Note: the PDK is modified. The flow below ran on IHP SG13G2 with a modified .lib file, in which the cells' delays, pin capacitances and power were randomly rescaled. The results are therefore not those of the original IHP SG13G2. The other PDK files (.lef, .gds, wire RC) are unchanged.

===== src/rtl/mem_arbiter.sv =====
// Two-port arbiter for the shared 128 x 16 main RAM: serialises word reads and
// writes from the CPU (port 0) and the loader/DMA (port 1) onto the RAM pins.
module mem_arbiter #(
  parameter int RD_LAT     = 2,
  parameter int FIXED_PRIO = 0
) (
  input  logic        clk,
  input  logic        rst_n,
  input  logic        req0,
  input  logic        req1,
  input  logic        we0,
  input  logic        we1,
  input  logic [6:0]  addr0,
  input  logic [6:0]  addr1,
  input  logic [15:0] wdata0,
  input  logic [15:0] wdata1,
  output logic        gnt0,
  output logic        gnt1,
  output logic        rvalid0,
  output logic        rvalid1,
  output logic [15:0] rdata0,
  output logic [15:0] rdata1,
  output logic [6:0]  mem_addr,
  output logic        mem_rd,
  output logic        mem_wr,
  output logic [15:0] mem_wdata,
  input  logic [15:0] mem_rdata,
  output logic        busy
);

  typedef enum logic [1:0] {IDLE, READ, WRITE} state_t;

  localparam logic [2:0] CNT_INIT = 3'(RD_LAT - 1);
  localparam bit         RR       = (FIXED_PRIO == 0);

  state_t      state_q, state_d;
  logic [2:0]  cnt_q, cnt_d;
  logic        port_q, port_d;
  logic        last_q, last_d;
  logic [1:0]  gnt_q, gnt_d;
  logic [1:0]  rvalid_q, rvalid_d;
  logic [15:0] rdata0_q, rdata0_d;
  logic [15:0] rdata1_q, rdata1_d;
  logic [6:0]  mem_addr_q, mem_addr_d;
  logic        mem_rd_q, mem_rd_d;
  logic        mem_wr_q, mem_wr_d;
  logic [15:0] mem_wdata_q, mem_wdata_d;
  logic        busy_q, busy_d;
  logic        win;

  // Port 1 wins when alone, or on a tie under round-robin if port 0 went last.
  assign win = req1 & (~req0 | (RR & ~last_q));

  always_comb begin
    state_d     = state_q;
    cnt_d       = cnt_q;
    port_d      = port_q;
    last_d      = last_q;
    gnt_d       = '0;
    rvalid_d    = '0;
    rdata0_d    = rdata0_q;
    rdata1_d    = rdata1_q;
    mem_addr_d  = mem_addr_q;
    mem_rd_d    = mem_rd_q;
    mem_wr_d    = 1'b0;
    mem_wdata_d = mem_wdata_q;
    case (state_q)
      IDLE: begin
        if (req0 | req1) begin
          port_d     = win;
          last_d     = win;
          gnt_d      = win ? 2'b10 : 2'b01;
          mem_addr_d = win ? addr1 : addr0;
          if (win ? we1 : we0) begin
            mem_wr_d    = 1'b1;
            mem_wdata_d = win ? wdata1 : wdata0;
            state_d     = WRITE;
          end else begin
            mem_rd_d = 1'b1;
            cnt_d    = CNT_INIT;
            state_d  = READ;
          end
        end
      end
      WRITE: state_d = IDLE;
      READ: begin
        if (cnt_q == 3'd0) begin
          mem_rd_d = 1'b0;
          rvalid_d = port_q ? 2'b10 : 2'b01;
          if (port_q) rdata1_d = mem_rdata;
          else        rdata0_d = mem_rdata;
          state_d  = IDLE;
        end else begin
          cnt_d = cnt_q - 3'd1;
        end
      end
      default: begin
        mem_rd_d = 1'b0;
        state_d  = IDLE;
      end
    endcase
    busy_d = (state_d != IDLE);
  end

  always_ff @(posedge clk) begin
    if (!rst_n) begin
      state_q     <= IDLE;
      cnt_q       <= '0;
      port_q      <= 1'b0;
      last_q      <= 1'b1;
      gnt_q       <= '0;
      rvalid_q    <= '0;
      rdata0_q    <= '0;
      rdata1_q    <= '0;
      mem_addr_q  <= '0;
      mem_rd_q    <= 1'b0;
      mem_wr_q    <= 1'b0;
      mem_wdata_q <= '0;
      busy_q      <= 1'b0;
    end else begin
      state_q     <= state_d;
      cnt_q       <= cnt_d;
      port_q      <= port_d;
      last_q      <= last_d;
      gnt_q       <= gnt_d;
      rvalid_q    <= rvalid_d;
      rdata0_q    <= rdata0_d;
      rdata1_q    <= rdata1_d;
      mem_addr_q  <= mem_addr_d;
      mem_rd_q    <= mem_rd_d;
      mem_wr_q    <= mem_wr_d;
      mem_wdata_q <= mem_wdata_d;
      busy_q      <= busy_d;
    end
  end

  assign gnt0      = gnt_q[0];
  assign gnt1      = gnt_q[1];
  assign rvalid0   = rvalid_q[0];
  assign rvalid1   = rvalid_q[1];
  assign rdata0    = rdata0_q;
  assign rdata1    = rdata1_q;
  assign mem_addr  = mem_addr_q;
  assign mem_rd    = mem_rd_q;
  assign mem_wr    = mem_wr_q;
  assign mem_wdata = mem_wdata_q;
  assign busy      = busy_q;

endmodule


===== config.mk =====
export PLATFORM = ihp-sg13g2
export DESIGN_NAME = mem_arbiter
export DESIGN_NICKNAME = d
export VERILOG_FILES = /design/src/rtl/mem_arbiter.sv
export SDC_FILE = /design/constraint.sdc
export NUM_CORES = 1
export LEC_CHECK = 0
export BUFFER_PORTS_ARGS = -buffer_cell sg13g2_buf_2
export CORE_ASPECT_RATIO = 0.7
export CORE_MARGIN = 18
export CORE_UTILIZATION = 47
export CTS_BUF_LIST = sg13g2_buf_8
export CTS_CLUSTER_DIAMETER = 50
export DETAILED_ROUTE_END_ITERATION = 6
export LIB_FILES = /design/modified/sg13g2_stdcell_typ_1p20V_25C.lib
export PLACE_DENSITY_LB_ADDON = 0.05
export SLEW_MARGIN = 0
export SYNTH_ARGS = -nofsm -noshare
export SYNTH_HDL_FRONTEND = slang
export SYNTH_SLANG_ARGS = --single-unit

===== constraint.sdc =====
create_clock -name clk -period 1.3 [get_ports clk]
set_input_delay 0.065 -clock clk [delete_from_list [all_inputs] [get_ports clk]]
set_output_delay 0.065 -clock clk [all_outputs]
set_load 0.02 [all_outputs]

===== ihp-sg13g2_excerpts/config.mk =====
# From ihp-sg13g2/config.mk (excerpt)
# The design's config.mk overrides what is set with ?=.
export DONT_USE_CELLS += \
sg13g2_lgcp_1 \
sg13g2_sighold \
sg13g2_slgcp_1 \
sg13g2_dfrbp_2
export MIN_ROUTING_LAYER    ?= Metal2
export MAX_ROUTING_LAYER    ?= Metal5

===== ihp-sg13g2_excerpts/tech.lef =====
# From ihp-sg13g2/lef/sg13g2_tech.lef (excerpt)
LAYER Metal2
  TYPE ROUTING ;
  DIRECTION VERTICAL ;
  PITCH 0.48 ;
  WIDTH 0.20 ;
END Metal2
LAYER Metal3
  TYPE ROUTING ;
  DIRECTION HORIZONTAL ;
  PITCH 0.42 ;
  WIDTH 0.20 ;
END Metal3
LAYER Metal4
  TYPE ROUTING ;
  DIRECTION VERTICAL ;
  PITCH 0.48 ;
  WIDTH 0.20 ;
END Metal4
LAYER Metal5
  TYPE ROUTING ;
  DIRECTION HORIZONTAL ;
  PITCH 0.42 ;
  WIDTH 0.20 ;
END Metal5
# From ihp-sg13g2/lef/sg13g2_stdcell.lef (excerpt)
SITE CoreSite
  CLASS CORE ;
  SIZE 0.48 BY 3.78 ;
END CoreSite

===== ihp-sg13g2_excerpts/setRC.tcl =====
# From ihp-sg13g2/setRC.tcl (excerpt)
# kohm/um and pF/um, for estimates until the routed wires are extracted.
set_layer_rc -layer Metal2 -resistance 2.53519E-03 -capacitance 1.69121E-04
set_layer_rc -layer Metal3 -resistance 1.54329E-03 -capacitance 1.82832E-04
set_layer_rc -layer Metal4 -resistance 6.31424E-04 -capacitance 1.66454E-04
set_layer_rc -layer Metal5 -resistance 6.84051E-04 -capacitance 8.57431E-05
set_wire_rc -signal -resistance 2.07259E-03 -capacitance 1.73072E-04
set_wire_rc -clock -resistance 2.48603E-03 -capacitance 1.44812E-04

===== ihp-sg13g2_excerpts/modified/cells.lib =====
/* modified .lib: these are not the original PDK's values */
/* Excerpt of the modified library that the flow read. It holds, for a selection of cell families,
   the type with the most total area after synthesis of run 1. It also covers part of the worst
   setup path after synthesis of run 1. Some of that path's arcs have their delay table, with only
   the index points near the path's slews and loads. Further tables are examples, with their first
   few index points only. Other cells, attributes and tables are omitted. */
/* /design/modified/sg13g2_stdcell_typ_1p20V_25C.lib (modified) */
library (sg13g2_stdcell_typ_1p20V_25C) {
  delay_model : table_lookup;
  capacitive_load_unit (1,pf);
  leakage_power_unit : "1pW";
  time_unit : "1ns";
  voltage_unit : "1V";
  nom_voltage : 1.2;
  power_lut_template (POWER_7x7ds1) {
    variable_1 : input_transition_time;
    variable_2 : total_output_net_capacitance;
  }
  lu_table_template (TIMING_DELAY_7x7ds1) {
    variable_1 : input_net_transition;
    variable_2 : total_output_net_capacitance;
  }
  power_lut_template (passive_POWER_7x1ds1) {
    variable_1 : input_transition_time;
  }
  cell (sg13g2_a221oi_1) {
    area : 14.5152;
    cell_leakage_power : 151.542;
    pin (Y) {
      direction : "output";
      function : "!((A1*A2)+(B1*B2)+C1)";
      timing () {
        related_pin : "A1";
        timing_sense : negative_unate;
        timing_type : combinational;
        cell_rise (TIMING_DELAY_7x7ds1) {
          index_1 ("0.0186, 0.0966, 0.174");
          index_2 ("0.001, 0.0234, 0.039");
          values ( \
            "0.10679, 0.30735, 0.444921", \
            "0.135137, 0.3378, 0.475713", \
            "0.154811, 0.360753, 0.498959" \
          );
        }
      }
      internal_power () {
        related_pin : "C1";
        rise_power (POWER_7x7ds1) {
          index_1 ("0.0186, 0.0966, 0.174");
          index_2 ("0.001, 0.0234, 0.039");
          values ( \
            "0.00451494, 0.00489349, 0.00489476", \
            "0.00434136, 0.00460397, 0.00464587", \
            "0.00450442, 0.00460996, 0.00457378" \
          );
        }
      }
    }
    pin (A1) {
      direction : "input";
      capacitance : 0.00311488;
    }
    pin (A2) {
      direction : "input";
      capacitance : 0.00315259;
    }
    pin (B1) {
      direction : "input";
      capacitance : 0.00307076;
    }
    pin (B2) {
      direction : "input";
      capacitance : 0.00317162;
    }
    pin (C1) {
      direction : "input";
      capacitance : 0.0029987;
    }
  }
  cell (sg13g2_and3_1) {
    area : 12.7008;
    cell_leakage_power : 155.462;
    pin (X) {
      direction : "output";
      function : "(A*B*C)";
      timing () {
        related_pin : "A";
        timing_sense : positive_unate;
        timing_type : combinational;
        cell_rise (TIMING_DELAY_7x7ds1) {
          index_1 ("0.0186, 0.0966, 0.174");
          index_2 ("0.001, 0.0234, 0.039");
          values ( \
            "0.102486, 0.188679, 0.238797", \
            "0.138738, 0.225513, 0.275959", \
            "0.165128, 0.253652, 0.304123" \
          );
        }
      }
    }
    pin (A) {
      direction : "input";
      capacitance : 0.00268786;
    }
    pin (B) {
      direction : "input";
      capacitance : 0.00266527;
    }
    pin (C) {
      direction : "input";
      capacitance : 0.00267383;
    }
  }
  cell (sg13g2_buf_1) {
    area : 7.2576;
    cell_leakage_power : 150.031;
    pin (X) {
      direction : "output";
      function : "A";
    }
    pin (A) {
      direction : "input";
      capacitance : 0.00196915;
    }
  }
  cell (sg13g2_buf_4) {
    area : 14.5152;
    pin (X) {
      direction : "output";
      function : "A";
      timing () {
        related_pin : "A";
        timing_sense : positive_unate;
        timing_type : combinational;
        cell_fall (TIMING_DELAY_7x7ds1) {
          index_1 ("0.0186, 0.0966");
          index_2 ("0.001, 0.0936");
          values ( \
            "0.0611957, 0.124113", \
            "0.0978482, 0.161754" \
          );
        }
      }
    }
    pin (A) {
      direction : "input";
      capacitance : 0.00322087;
    }
  }
  cell (sg13g2_dfrbpq_1) {
    area : 48.9888;
    cell_leakage_power : 347.151;
    pin (Q) {
      direction : "output";
      function : "IQ";
      timing () {
        related_pin : "CLK";
        timing_sense : non_unate;
        timing_type : rising_edge;
        cell_fall (TIMING_DELAY_7x7ds1) {
          index_1 ("0.0186, 0.0966");
          index_2 ("0.001, 0.0234");
          values ( \
            "0.234513, 0.317859", \
            "0.291679, 0.375217" \
          );
        }
      }
    }
    pin (CLK) {
      direction : "input";
      capacitance : 0.0025758;
      internal_power () {
        rise_power (passive_POWER_7x1ds1) {
          index_1 ("0.0186, 0.0966");
          values ( \
            "0.0149132, 0.0143917" \
          );
        }
      }
    }
    pin (D) {
      direction : "input";
      capacitance : 0.00132025;
    }
    pin (RESET_B) {
      direction : "input";
      capacitance : 0.00473059;
    }
    ff (IQ,IQN) {
      clear : "RESET_B'";
      clocked_on : "CLK";
      next_state : "D";
    }
  }
  cell (sg13g2_inv_1) {
    area : 5.4432;
    cell_leakage_power : 40.322;
    pin (Y) {
      direction : "output";
      function : "!(A)";
      timing () {
        related_pin : "A";
        timing_sense : negative_unate;
        timing_type : combinational;
        cell_rise (TIMING_DELAY_7x7ds1) {
          index_1 ("0.0186, 0.0966");
          index_2 ("0.001, 0.0234, 0.039");
          values ( \
            "0.0189195, 0.0781051, 0.117886", \
            "0.0366467, 0.117189, 0.158555" \
          );
        }
      }
    }
    pin (A) {
      direction : "input";
      capacitance : 0.0025807;
    }
  }
  cell (sg13g2_nand3_1) {
    area : 9.072;
    cell_leakage_power : 80.21;
    pin (Y) {
      direction : "output";
      function : "!(A*B*C)";
      timing () {
        related_pin : "A";
        timing_sense : negative_unate;
        timing_type : combinational;
        cell_rise (TIMING_DELAY_7x7ds1) {
          index_1 ("0.0186, 0.0966, 0.174");
          index_2 ("0.001, 0.0234");
          values ( \
            "0.0361222, 0.126036", \
            "0.0695048, 0.186639", \
            "0.0860699, 0.234797" \
          );
        }
      }
    }
    pin (A) {
      direction : "input";
      capacitance : 0.00210223;
    }
    pin (B) {
      direction : "input";
      capacitance : 0.00219693;
    }
    pin (C) {
      direction : "input";
      capacitance : 0.00217479;
    }
  }
  cell (sg13g2_nor2_1) {
    area : 7.2576;
    cell_leakage_power : 102.825;
    pin (Y) {
      direction : "output";
      function : "!(A+B)";
      timing () {
        related_pin : "A";
        timing_sense : negative_unate;
        timing_type : combinational;
        cell_rise (TIMING_DELAY_7x7ds1) {
          index_1 ("0.0186, 0.0966, 0.174");
          index_2 ("0.001, 0.0234");
          values ( \
            "0.0469816, 0.193667", \
            "0.0734839, 0.228525", \
            "0.0878842, 0.25894" \
          );
        }
      }
    }
    pin (A) {
      direction : "input";
      capacitance : 0.00282783;
    }
    pin (B) {
      direction : "input";
      capacitance : 0.00271473;
    }
  }
  cell (sg13g2_o21ai_1) {
    area : 9.072;
    cell_leakage_power : 89.9144;
    pin (Y) {
      direction : "output";
      function : "!((A1+A2)*B1)";
      timing () {
        related_pin : "A1";
        timing_sense : negative_unate;
        timing_type : combinational;
        cell_rise (TIMING_DELAY_7x7ds1) {
          index_1 ("0.0186, 0.0966");
          index_2 ("0.001, 0.0234");
          values ( \
            "0.104941, 0.351094", \
            "0.149697, 0.40197" \
          );
        }
      }
      internal_power () {
        related_pin : "B1";
        rise_power (POWER_7x7ds1) {
          index_1 ("0.0186, 0.0966");
          index_2 ("0.001, 0.0234, 0.039");
          values ( \
            "0.00217494, 0.00283448, 0.00282469", \
            "0.00197797, 0.00253137, 0.00258141" \
          );
        }
      }
    }
    pin (A1) {
      direction : "input";
      capacitance : 0.00286582;
    }
    pin (A2) {
      direction : "input";
      capacitance : 0.00283951;
    }
    pin (B1) {
      direction : "input";
      capacitance : 0.00272819;
    }
  }
  cell (sg13g2_or2_1) {
    area : 9.072;
    cell_leakage_power : 140.172;
    pin (X) {
      direction : "output";
      function : "(A+B)";
    }
    pin (A) {
      direction : "input";
      capacitance : 0.001975;
    }
    pin (B) {
      direction : "input";
      capacitance : 0.0018377;
    }
  }
  cell (sg13g2_or4_1) {
    area : 14.5152;
    pin (X) {
      direction : "output";
      function : "(A+B+C+D)";
      timing () {
        related_pin : "D";
        timing_sense : positive_unate;
        timing_type : combinational;
        cell_fall (TIMING_DELAY_7x7ds1) {
          index_1 ("0.0186, 0.0966");
          index_2 ("0.001, 0.0234");
          values ( \
            "0.215297, 0.347982", \
            "0.254861, 0.388088" \
          );
        }
      }
    }
    pin (A) {
      direction : "input";
      capacitance : 0.00207028;
    }
    pin (B) {
      direction : "input";
      capacitance : 0.00199772;
    }
    pin (C) {
      direction : "input";
      capacitance : 0.00197151;
    }
    pin (D) {
      direction : "input";
      capacitance : 0.00190583;
    }
  }
  cell (sg13g2_tiehi) {
    area : 7.2576;
    cell_leakage_power : 47.6142;
    pin (L_HI) {
      direction : "output";
      function : "1";
    }
  }
}

The following results are with the modified .lib, not the original.
-- Yosys cells after proc, flatten, opt, wreduce, memory -nomap -nowiden
Cells that the tools add are included.
- muxes and demuxes: 18
- $add $sub $neg: 1
- reduce and logical (&&, ||, !) cells: 12
- equal/unequal tests: 6
- bitwise operators: 7
- operator list (kind ; count):
    $mux 16 ; 1
    $reduce_and 3->1 ; 5
    $mux 2 ; 5
    $mux 3 ; 3
    $ne 2x2->1 const B ; 4
    $reduce_and 4->1 ; 2
    $mux 7 ; 1
    $pmux 3 s2 ; 1
    $mux 1 ; 5
    $not 1->1 ; 4
    $pmux 2 s2 ; 1
    $reduce_bool 2->1 ; 2
    $logic_not 3->1 ; 1
    $pmux 1 s3 ; 1
    $sub 3x1->3 const B ; 1
    $eq 2x1->1 const B ; 1
    $eq 2x2->1 const B ; 1
    $logic_not 2->1 ; 1
    $or 1x1->1 ; 2
    $reduce_and 2->1 ; 1
    $and 1x1->1 ; 1
- word-level logic and storage cells: 57
- bits of input ports: 68
- output and inout bits: 62
- register bits: 69

-- Depth between registers and ports, before layout
Gate-level depths: netlist of run 1.
- depth after elaboration: 8
- depth in mapped cells: 7
- depth with buffers taken out: 4

-- Worst setup path after synthesis of run 1
OpenSTA, ideal clock, no wires.
- kind: reg-to-reg
- from: register cnt_q[0]
- to: register rdata0_q[5], in the netlist rdata0[5]
- data required time: 1.089 ns
- setup time: 0.211 ns
- path buffers: 2
- arrival time: 1.020 ns
- setup slack: 0.069 ns
- clock period less this slack: 1.231 ns
- cell stages (with the launch flop): 6
- cell sequence: dfrbpq_1 -> or2_1 -> or4_1 -> buf_4 -> buf_16 -> o21ai_1
- cells in the longest elaborated chain, start to end: 2
- RTL lines (what ; RTL line ; text):
    start: declaration ; 37 ; logic [2:0] cnt_q, cnt_d;
    start signal: assignment ; 122 ; cnt_q <= cnt_d;
    $logic_not 3->1 ; 87 ; if (cnt_q == 3'd0) begin
    $reduce_and 3->1 (no line) ; n/a ;
    end signal: assignment ; 127 ; rdata0_q <= rdata0_d;
    end: declaration ; 42 ; logic [15:0] rdata0_q, rdata0_d;
Every way passes these cells.
A chain may end at the register's enable or synchronous reset.

-- Worst setup path in the final report of run 1
- from: register state_q[1]
- to: register rdata0_q[15], in the netlist rdata0[15]
- cells in the longest elaborated chain, start to end: 2
- RTL lines (what ; RTL line ; text):
    start: declaration ; 36 ; state_t state_q, state_d;
    start signal: assignment ; 121 ; state_q <= state_d;
    $eq 2x1->1 ; 67 ; case (state_q)
    $reduce_and 3->1 (no line) ; n/a ;
Every way passes these cells.

-- Use of the excerpt's cells after synthesis of run 1
- instances and area (library cell ; count ; area of all instances (um^2)):
    dfrbpq_1 ; 69 ; 3380.2
    o21ai_1 ; 74 ; 671.3
    a221oi_1 ; 20 ; 290.3
    nand3_1 ; 32 ; 290.3
    inv_1 ; 37 ; 201.4
    buf_1 ; 15 ; 108.9
    and3_1 ; 7 ; 88.9
    buf_4 ; 4 ; 58.1
    nor2_1 ; 8 ; 58.1
    or2_1 ; 2 ; 18.1
    or4_1 ; 1 ; 14.5
    tiehi ; 1 ; 7.3
    types not in the excerpt (14) ; 103 ; 1054.1
    total ; 373 ; 6241.5

-- Worst setup path after synthesis of run 1, arc by arc
OpenSTA, ideal clock, no wires.
- kind: reg-to-reg
- launch clock arrival: 0.0000 ns
- arc by arc (library cell ; timing arc ; edges ; input slew (ns) ; load capacitance (pF) ; arc delay (ns)):
    dfrbpq_1 ; CLK -> Q ; rise -> fall ; 0.0000 ; 0.0133 ; 0.2667
    or2_1 ; A -> X ; fall -> fall ; 0.0757 ; 0.0072 ; 0.2022
    or4_1 ; D -> X ; fall -> fall ; 0.0620 ; 0.0031 ; 0.2497
    buf_4 ; A -> X ; fall -> fall ; 0.0649 ; 0.0428 ; 0.1116
    buf_16 ; A -> X ; fall -> fall ; 0.0469 ; 0.0277 ; 0.0797
    o21ai_1 ; A1 -> Y ; fall -> rise ; 0.0217 ; 0.0013 ; 0.1101
- arrival time: 1.0200 ns
- data required time: 1.0886 ns
- setup slack: 0.0686 ns

The following results are with the modified .lib, not the original.
==> results of run 1 <==
[power by group through the flow]
stage,clock network [mW],logic (mW),registers (mW)
2_1_floorplan,0,0.344,4.28
3_3_place_gp,0,0.652,4.21
3_5_place_dp,0,0.664,4.21
4_1_cts,1.69,0.688,4.18
5_1_grt,1.79,0.927,4.19
6_report,1.66,0.853,4.18
[layout by cell type, fill, tap and decap left out]
| master | count |
|---|---|
| buf_2 | 142 |
| o21ai_1 | 74 |
| tiehi | 69 |
| dfrbpq_1 | 66 |
| inv_1 | 48 |
| buf_1 | 46 |
| nand3_1 | 32 |
| buf_8 | 23 |
| nand2_1 | 21 |
| a221oi_1 | 20 |
| a21oi_1 | 18 |
| nand2b_1 | 17 |
| nand4_1 | 17 |
| and3_1 | 7 |
| nor2_1 | 6 |
| buf_16 | 6 |
| nand2_2 | 4 |
| buf_4 | 4 |
| and2_1 | 3 |
| nor2_2 | 3 |
| dfrbpq_2 | 3 |
| or2_1 | 2 |
| a21oi_2 | 2 |
| a21o_1 | 2 |
| a22oi_1 | 1 |
| or4_1 | 1 |
| nor2b_2 | 1 |
| nor2b_1 | 1 |
[worst max-delay path: stages (launching register included)]
cell and delay [ps]:
dfrbpq_2 280, nand2b_1 140, or4_1 350, buf_8 120
buf_8 80, o21ai_1 140
[area by class of cell]
class                      instances  area (µm²)  area share (%)
multi-input combinational        232        2260            25.4
clock inverter                    11        59.9           0.672
tie                               69         501            5.62
clock buffer                      17         401            4.50
inverter                          37         201            2.26
timing repair buffer             204        2090            23.5
sequential                        69        3390            38.0
[cells in the mapped netlist (all sizes together)]
cell    count  share of area, %
a221oi     20               4.7
or4         1              0.23
inv        37               3.2
nor2b       2              0.35
nand2b     17               2.5
a21oi      20               2.9
and2        3              0.44
a21o        2              0.41
and3        7               1.4
nor2        9               1.1
a22oi       1              0.17
o21ai      74                11
or2         2              0.29
nand2      25               3.0
nand4      17               3.0
buf        34               6.7
tiehi       1              0.12
dfrbpq     69                54
nand3      32               4.7
[how the worst min path moves through the flow]
| stage | start | to | slack, ps | cells after the start |
|---|---|---|---|---|
| after global routing | addr0[4] | mem_addr[4] | 90 | 3 |
| after detailed placement | addr0[2] | mem_addr[2] | 310 | 3 |
| after global placement | addr0[1] | mem_addr[1] | 310 | 3 |
| after floorplan | addr0[0] | mem_addr[0] | 230 | 2 |
| final | addr0[1] | mem_addr[1] | 100 | 3 |
| after CTS | addr0[4] | mem_addr[4] | 90 | 3 |
[state kept, by name, summed over array words and instances (netlist names)]
signal	flops
mem_wr	1
state_q	2
gnt_q	2
mem_wdata	16
rvalid_q	2
cnt_q	3
busy	1
mem_rd	1
rdata1	16
last_q	1
rdata0	16
port_q	1
mem_addr	7
[metal layers]
metal,vias to the layer above,part of all wire [%],routed length (µm)
Metal5,-,0,0
Metal3,45,43,6120
Metal1,1816,-,-
Metal2,1452,55,7880
Metal4,0,1.8,261
[kinds of logic (layout without fill, tap and decap cells)]
logic type	count (synthesis)	count (layout)	share of synthesized area, %
buf+inv	71	269	9.94
simple gates	115	115	16.9
other cells	1	69	0.116
compound gates	117	117	18.9
flops	69	69	54.2
[what timing repair did]
action	CTS	global route
pin swaps	9	29
gates resized for setup	11	46
setup buffers	2	10
endpoints found under the setup margin	20	57
[metrics by stage]
stage	utilization (%)	instances	TNS, ps
detailed placement	61.4	599	-346
global placement	61.4	599	-4.75
finish	68.6	639	-186
global route	68.6	639	-1660
floorplan	-	441	0
CTS	65.5	629	0
==> flow_metrics.py, run 1 <==
metrics = {
    "worst_hold_path": {
        "hold_class": "in -> reg",
    },
    "cts": {
        "cts_hold_buf": 0,
        "cts_buffers": 17,
        "clk_pin_slew_worst_paths_ps": 30,
        "clockBufferDepth": 2,
        "cts_num_sinks": 69,
        "clk_latency_ps": 200,
        "clock-root-buffer": "buf_8",
        "cts_max_level": 4,
        "cts_tree": "done",
    },
    "sta": {
        "max-slew-margin-rel_pct": 91.8,
        "period_needed_ps": 1340,
        "fin_crit_sh_pct": 103,
        "finClkSkew_ps": 1.79,
        "max_freq_mhz": 748,
        "worstMarginPinSlew_ps": 205,
        "rsz0062_at_grt": "true",
        "drv_fanout": 1,
        "finalSetupViolCount": 12,
        "drv_slew": 0,
        "fin_hold_ws_ps": 98.5,
        "setup_ws_ps": -36.2,
        "finalHoldViolCount": 0,
    },
    "power": {
        "switchingPower_mw": 1.02,
        "p_clk_share_pct": 24.7,
        "seqPwrFrac_pct": 62.5,
        "peakVddDrop_mv": 18.0,
        "internal_power_mw": 5.67,
        "p_sw_share_pct": 15.2,
        "power_mw": 6.69,
        "p_comb_share_pct": 12.7,
        "p_leak_nw": 282,
        "power.density_mw_per_mm2": 751,
    },
    "grt": {
        "grt_max_degree": 17,
        "use_metal4_pct": 0,
        "grt_pass1_wl_um": 21700,
        "grtUsagemetal2_pct": 20.6,
        "grt_remaining_overflow": 0,
        "metal3_usage_pct": 13.2,
        "grt_antenna_before_repair": 0,
        "first_global_vias": 3437,
        "grt.total_usage_pct": 8.24,
        "top_usage_layer": "Metal2",
    },
    "floorplan": {
        "nWellTaps": 0,
        "rows": 25,
        "die-area_mm2": 0.0230,
        "start_util_pct": 48.1,
        "die_x_um": 174,
        "core_area_mm2": 0.0130,
        "die_y_um": 132,
        "ios": 130,
    },
    "final_layout": {
        "antenna_cells": 0,
        "num-nets-final": 698,
        "design_area_mm2": 0.00891,
        "areaGrowthSynthToFinish_pct": 42.7,
        "final_layout_size_suffix_gt1_share_pct": 29.4,
        "nFillCells": 657,
    },
    "flow_run": {
        "maxCapViolCount": 0,
    },
    "critical_path": {
        "cp_data_arrival_time_ps": 1310,
        "r2r_start": "state_q[1]",
        "crit_required_ps": 1280,
        "reg2reg_to": "rdata0[15]",
        "reg2reg_depth": 5,
        "endpoint_kind": "register",
        "reg2reg_slack_ps": -40,
        "worst_setup_path_start_kind": "register",
        "cp-endpoint": "rdata0[15]",
        "cp_max_fo": 8,
        "critPathKind": "reg -> reg",
        "crit_start": "state_q[1]",
    },
    "yosys": {
        "netlist_instances": 373,
        "ys_seq_elements": 69,
        "netlist-cell-type-count": 26,
        "netlist_area_mm2": 0.00624,
        "yosysWarnings": 1,
        "ys_seq_area_share_pct": 54.2,
        "avgSynthCellArea_um2": 16.7,
    },
    "place": {
        "hpwl_um": 11400,
        "io_buffers": 129,
        "dp_slack_ps": -81.4,
        "routabilityCongestion": 0.547,
        "place_area_mm2": 0.00796,
    },
    "routing": {
        "drtAntennaViolNets": 0,
        "drt_iter0_markers": 169,
        "routed_via_density": 5.18,
        "first_pass_iters": 4,
        "wl_per_cell_um": 22.3,
        "detail_route.wirelength_um": 14300,
        "vias": 3313,
        "drc": 0,
    },
    "outcome": {
        "violations": "max-fanout violations, negative setup slack",
        "outcome": "finished, violations left",
    },
}
Power figures use the tool's default switching activity.
==> run 2: changes to the inputs <==
--- a/config.mk
+++ b/config.mk
@@ -14,6 +14,7 @@
 export DETAILED_ROUTE_END_ITERATION = 6
 export LIB_FILES = /design/modified/sg13g2_stdcell_typ_1p20V_25C.lib
 export PLACE_DENSITY_LB_ADDON = 0.05
+export SETUP_SLACK_MARGIN = 0.2
 export SLEW_MARGIN = 0
 export SYNTH_ARGS = -nofsm -noshare
 export SYNTH_HDL_FRONTEND = slang
The following results are with the modified .lib, not the original.
==> run 2 against run 1 <==
Compared with the run above:
- the run still ends with max-fanout violations, negative setup slack unresolved
- fmax decreased by 3.9%
- first-iteration DRC count grew 36%
- wire length is 11% higher
- sequential power barely moved
- clock power hardly changed
==> flow_metrics.py, run 2 (synthesis results as in run 1) <==
metrics = {
    "critical_path": {
        "cp_data_arrival_time_ps": 1350,
        "endpoint_kind": "register",
        "reg2reg_depth": 5,
        "cp_max_fo": 7,
        "reg2reg_to": "rdata0[11]",
        "cp-endpoint": "rdata0[11]",
        "worst_setup_path_start_kind": "register",
        "cp_cell_sequence": "or2_1 > or4_1 > buf_8 > buf_8 > o21ai_1",
        "reg2reg_slack_ps": -90,
        "slowest_stage": "or4_1",
        "critPathMaxStageDelay_ps": 340,
        "crit_start": "cnt_q[1]",
        "r2r_start": "cnt_q[1]",
        "crit_top_cell": "buf_8",
        "critPathKind": "reg -> reg",
        "crit_required_ps": 1260,
    },
    "place": {
        "dp.cells": 602,
        "hpwl_um": 11600,
        "io_buffers": 129,
        "routabilityCongestion": 0.548,
    },
    "sta": {
        "finalSetupViolCount": 32,
        "setup_ws_ps": -90.8,
        "drv_fanout": 1,
        "drv_slew": 0,
        "finalHoldViolCount": 0,
        "fin_crit_sh_pct": 107,
        "finClkSkew_ps": 3.85,
        "rsz0062_at_grt": "true",
        "max-slew-margin-rel_pct": 91.1,
        "period_needed_ps": 1390,
        "worstMarginPinSlew_ps": 222,
        "max_freq_mhz": 719,
    },
    "grt": {
        "first_global_vias": 3696,
        "grt_pass1_wl_um": 23800,
        "grt_max_degree": 17,
        "grt.total_usage_pct": 8.99,
        "grt_remaining_overflow": 0,
        "grt_antenna_before_repair": 0,
    },
    "power": {
        "p_sw_share_pct": 15.8,
        "seqPwrFrac_pct": 60.9,
        "switchingPower_mw": 1.09,
        "power.density_mw_per_mm2": 707,
        "p_comb_share_pct": 14.4,
        "p_leak_nw": 268,
        "p_clk_share_pct": 24.7,
        "internal_power_mw": 5.78,
        "peakVddDrop_mv": 20.1,
    },
    "final_layout": {
        "areaGrowthSynthToFinish_pct": 55.5,
        "fin_util_pct": 74.8,
        "final_common_cell": "buf_2",
        "layout_common_cells": "150 x buf_2, 74 x o21ai_1, 69 x tiehi",
        "final_layout_size_suffix_gt1_share_pct": 33.0,
        "num-nets-final": 742,
        "multi_input_area_mm2": 0.00231,
        "layoutNonFillerInstCount": 687,
        "ff_latch_area_mm2": 0.00339,
        "nFillCells": 590,
        "antenna_cells": 0,
    },
    "routing": {
        "drt_iter0_markers": 229,
        "wl_per_cell_um": 23.0,
        "first_pass_iters": 4,
        "drtAntennaViolNets": 0,
        "vias": 3512,
        "detail_route.wirelength_um": 15800,
        "wl_metal2_um": 8670,
        "routed_via_density": 5.11,
        "route.metal3.wl_um": 6790,
        "metal4WireLength_um": 369,
        "drc": 0,
    },
    "cts": {
        "clockBufferDepth": 2,
        "cts_buffers": 17,
        "clk_latency_ps": 210,
        "cts_max_level": 4,
        "clk_pin_slew_worst_paths_ps": 30,
        "cts_tree": "done",
        "clock-root-buffer": "buf_8",
        "cts_num_sinks": 69,
    },
    "floorplan": {
        "die-area_mm2": 0.0230,
        "die_x_um": 174,
        "rows": 25,
        "ios": 130,
        "core_area_mm2": 0.0130,
        "start_util_pct": 48.1,
        "nWellTaps": 0,
        "die_y_um": 132,
    },
    "worst_hold_path": {
        "hold_class": "in -> reg",
    },
    "outcome": {
        "violations": "max-fanout violations, negative setup slack",
        "outcome": "finished, violations left",
    },
    "flow_run": {
        "maxCapViolCount": 0,
    },
}
==> run 2: power groups by stage <==
stage	registers [mW]	clock network (mW)	logic, mW
3_5_place_dp	4.22	0	0.671
6_report	4.18	1.69	0.986
2_1_floorplan	4.28	0	0.350
5_1_grt	4.19	1.82	1.07
3_3_place_gp	4.21	0	0.657
4_1_cts	4.18	1.72	0.869
==> run 2: final cells by class <==
cell class                      instances  share of cell area [%]
Sequential cell                        69                    34.9
Clock inverter                         15                   0.841
Multi-Input combinational cell        232                    23.8
Clock buffer                           17                    4.13
Timing Repair Buffer                  248                    29.1
Inverter                               37                    2.08
Tie cell                               69                    5.16
==> run 2: routing by layer <==
metal   up-vias  part of all wire [%]  GRT usage (%)
Metal4        0                   2.3          0.261
Metal5        -                     0              0
Metal2     1546                    55           22.9
Metal1     1912                     -              -
Metal3       54                    43           14.0
==> run 2: what timing repair did <==
action	in CTS	in global routing
hold endpoints to repair	0	0
setup endpoints to repair	66	69
pin swaps	43	34
gates resized for setup	75	44
hold buffers	0	0
setup buffers	39	14
==> run 2: through the flow <==
step / hold slack (ps) / setup slack [ps] / total power, mW / setup TNS, ps / cell area (µm²)
floorplan: 229 / 78.0 / 4.63 / 0 / 6790
global placement: 306 / 1.17 / 4.87 / 0 / 7990
detailed placement: 306 / -66.2 / 4.89 / -571 / 7990
CTS: 81.2 / -33.2 / 6.77 / -173 / 9200
global route: 109 / -177 / 7.08 / -4530 / 9710
finish: 96.2 / -90.8 / 6.86 / -1170 / 9710
==> run 2: worst max-delay path: cells and delay by family, from the launching register on <==
family	cells	cell delay [ps]
AO/OA/AOI/OAI	1	160
flip-flops	1	280
buffers and inverters	2	200
AND/OR/NAND/NOR	2	510
==> run 2: worst min-delay path by stage <==
stage          startpoint          end  slack, ps  depth (start not counted)
4_1_cts          addr0[4]  mem_addr[4]         80                          3
3_5_place_dp     addr0[4]  mem_addr[4]        310                          3
5_1_grt          addr0[0]  mem_addr[0]        110                          3
2_1_floorplan    addr0[0]  mem_addr[0]        230                          2
6_report         addr0[5]  mem_addr[5]        100                          3
3_3_place_gp     addr0[4]  mem_addr[4]        310                          3
==> run 3: changes to the inputs <==
--- a/config.mk
+++ b/config.mk
@@ -8,8 +8,8 @@
 export BUFFER_PORTS_ARGS = -buffer_cell sg13g2_buf_2
 export CORE_ASPECT_RATIO = 0.7
 export CORE_MARGIN = 18
-export CORE_UTILIZATION = 47
-export CTS_BUF_LIST = sg13g2_buf_8
+export CORE_UTILIZATION = 45
+export CTS_BUF_LIST = sg13g2_buf_16
 export CTS_CLUSTER_DIAMETER = 50
 export DETAILED_ROUTE_END_ITERATION = 6
 export LIB_FILES = /design/modified/sg13g2_stdcell_typ_1p20V_25C.lib
The following results are with the modified .lib, not the original.
==> run 3 against run 2 <==
Compared with the run above:
- the run still ends with max-fanout violations, negative setup slack unresolved
- first-iteration DRC count decreased by 17%
- clock power increased by 68%
- utilization increased by 0.11 points
- critical path type unchanged
- largest cell class unchanged
- largest power group unchanged
- highest routed layer unchanged
==> flow_metrics.py, run 3 (synthesis results as in run 1) <==
metrics = {
    "place": {
        "routabilityCongestion": 0.546,
        "io_buffers": 129,
        "hpwl_um": 11600,
        "dp_slack_ps": -136,
    },
    "power": {
        "p_leak_nw": 282,
        "peakVddDrop_mv": 10.8,
        "power.density_mw_per_mm2": 811,
        "power_mw": 8.05,
    },
    "cts": {
        "cts_buffers": 17,
        "cts_num_sinks": 69,
        "cts_tree": "done",
        "clk_latency_ps": 200,
        "cts_hold_buf": 0,
        "clock-root-buffer": "buf_16",
        "clk_pin_slew_worst_paths_ps": 20,
        "cts_max_level": 4,
        "clockBufferDepth": 2,
    },
    "grt": {
        "grt.total_usage_pct": 8.64,
        "grt_antenna_before_repair": 0,
        "grt_max_degree": 17,
        "grt_remaining_overflow": 0,
        "first_global_vias": 3617,
        "grt_pass1_wl_um": 23300,
    },
    "sta": {
        "setup_ws_ps": -107,
        "finClkSkew_ps": 13.6,
        "drv_slew": 0,
        "finalHoldViolCount": 0,
        "drv_fanout": 1,
        "finalSetupViolCount": 23,
        "period_needed_ps": 1410,
        "max-slew-margin-rel_pct": 91.5,
        "fin_crit_sh_pct": 108,
        "worstMarginPinSlew_ps": 213,
        "max_freq_mhz": 711,
        "rsz0062_at_grt": "true",
    },
    "routing": {
        "routed_via_density": 5.18,
        "drtAntennaViolNets": 0,
        "wl_per_cell_um": 22.8,
        "drc": 0,
        "wl_metal2_um": 8830,
        "first_pass_iters": 4,
        "detail_route.wirelength_um": 15400,
        "vias": 3489,
        "metal4WireLength_um": 298,
        "route.metal3.wl_um": 6220,
        "drt_iter0_markers": 190,
    },
    "critical_path": {
        "critPathKind": "reg -> reg",
        "cp_max_fo": 2,
        "cp_data_arrival_time_ps": 1400,
        "endpoint_kind": "register",
        "crit_required_ps": 1290,
        "worst_setup_path_start_kind": "register",
    },
    "outcome": {
        "violations": "max-fanout violations, negative setup slack",
        "outcome": "finished, violations left",
    },
    "final_layout": {
        "final_layout_size_suffix_gt1_share_pct": 31.6,
        "layout_common_cells": "142 x buf_2, 74 x o21ai_1, 69 x tiehi",
        "antenna_cells": 0,
        "areaGrowthSynthToFinish_pct": 59.0,
        "final_common_cell": "buf_2",
        "num-nets-final": 728,
        "ff_latch_area_mm2": 0.00339,
        "nFillCells": 591,
        "multi_input_area_mm2": 0.00229,
    },
    "floorplan": {
        "rows": 25,
        "nWellTaps": 0,
        "die_x_um": 177,
        "ios": 130,
        "start_util_pct": 47.1,
        "die_y_um": 135,
        "core_area_mm2": 0.0132,
        "die-area_mm2": 0.0238,
    },
    "worst_hold_path": {
        "hold_class": "in -> reg",
    },
    "flow_run": {
        "maxCapViolCount": 0,
    },
}
==> run 3: changes by cell type in the layout (fill, tap and decap cells not counted), sizes merged <==
cell	change
buf	-14
==> run 3: path summary, 6_finish.rpt <==
check                             startpoint           end  slack [ps]  cells past startpoint
worst min register to register  mem_wdata[3]  mem_wdata[3]         430                      2
worst min-delay path                addr0[3]   mem_addr[3]         110                      3
worst max-delay path                cnt_q[0]      cnt_q[0]        -110                      8
worst max register to register      cnt_q[0]      cnt_q[0]        -110                      8
==> run 3: repair_timing <==
item,CTS,global route
gates resized for setup,67,27
setup buffers,28,7
setup endpoints to repair,67,69
pin swaps,39,17
==> run 3: power breakdown <==
part	switching, mW	internal, mW
registers	0.0511	4.14
clock network	0.704	2.14
logic	0.436	0.583
total	1.19	6.86
==> run 3: layer usage <==
metal / GRT usage [%] / share of wire [%] / vias up
Metal1: - / - / 1887
Metal2: 22.3 / 58 / 1527
Metal3: 13.4 / 41 / 75
Metal4: 0 / 1.9 / 0
Metal5: 0 / 0 / -
==> run 3: through the flow <==
| step | hold WS, ps | area [µm²] | setup TNS (ps) | cells | utilization, % |
|---|---|---|---|---|---|
| 2_1_floorplan | 229 | 6790 | 0 | 441 | - |
| 3_3_place_gp | 295 | 8030 | -19.5 | 605 | 60.6 |
| 3_5_place_dp | 301 | 8030 | -780 | 606 | 60.6 |
| 4_1_cts | 95.1 | 9630 | -297 | 666 | 72.7 |
| 5_1_grt | 115 | 9920 | -5290 | 673 | 74.9 |
| 6_report | 113 | 9920 | -812 | 673 | 74.9 |
==> run 3: cell type report <==
type,instances,area share (%)
inverter,37,2.03
multi-input combinational,232,23.0
sequential,69,34.1
timing repair buffer,234,27.2
clock inverter,15,0.823
clock buffer,17,7.77
tie,69,5.05
==> run 3: critical path, cell delays in order, from the launching register on <==
cell and delay, ps:
dfrbpq_2 270, or2_1 170, buf_1 70, buf_1 60
buf_2 80, buf_8 70, o21ai_1 200, nor2b_1 190
a221oi_1 90
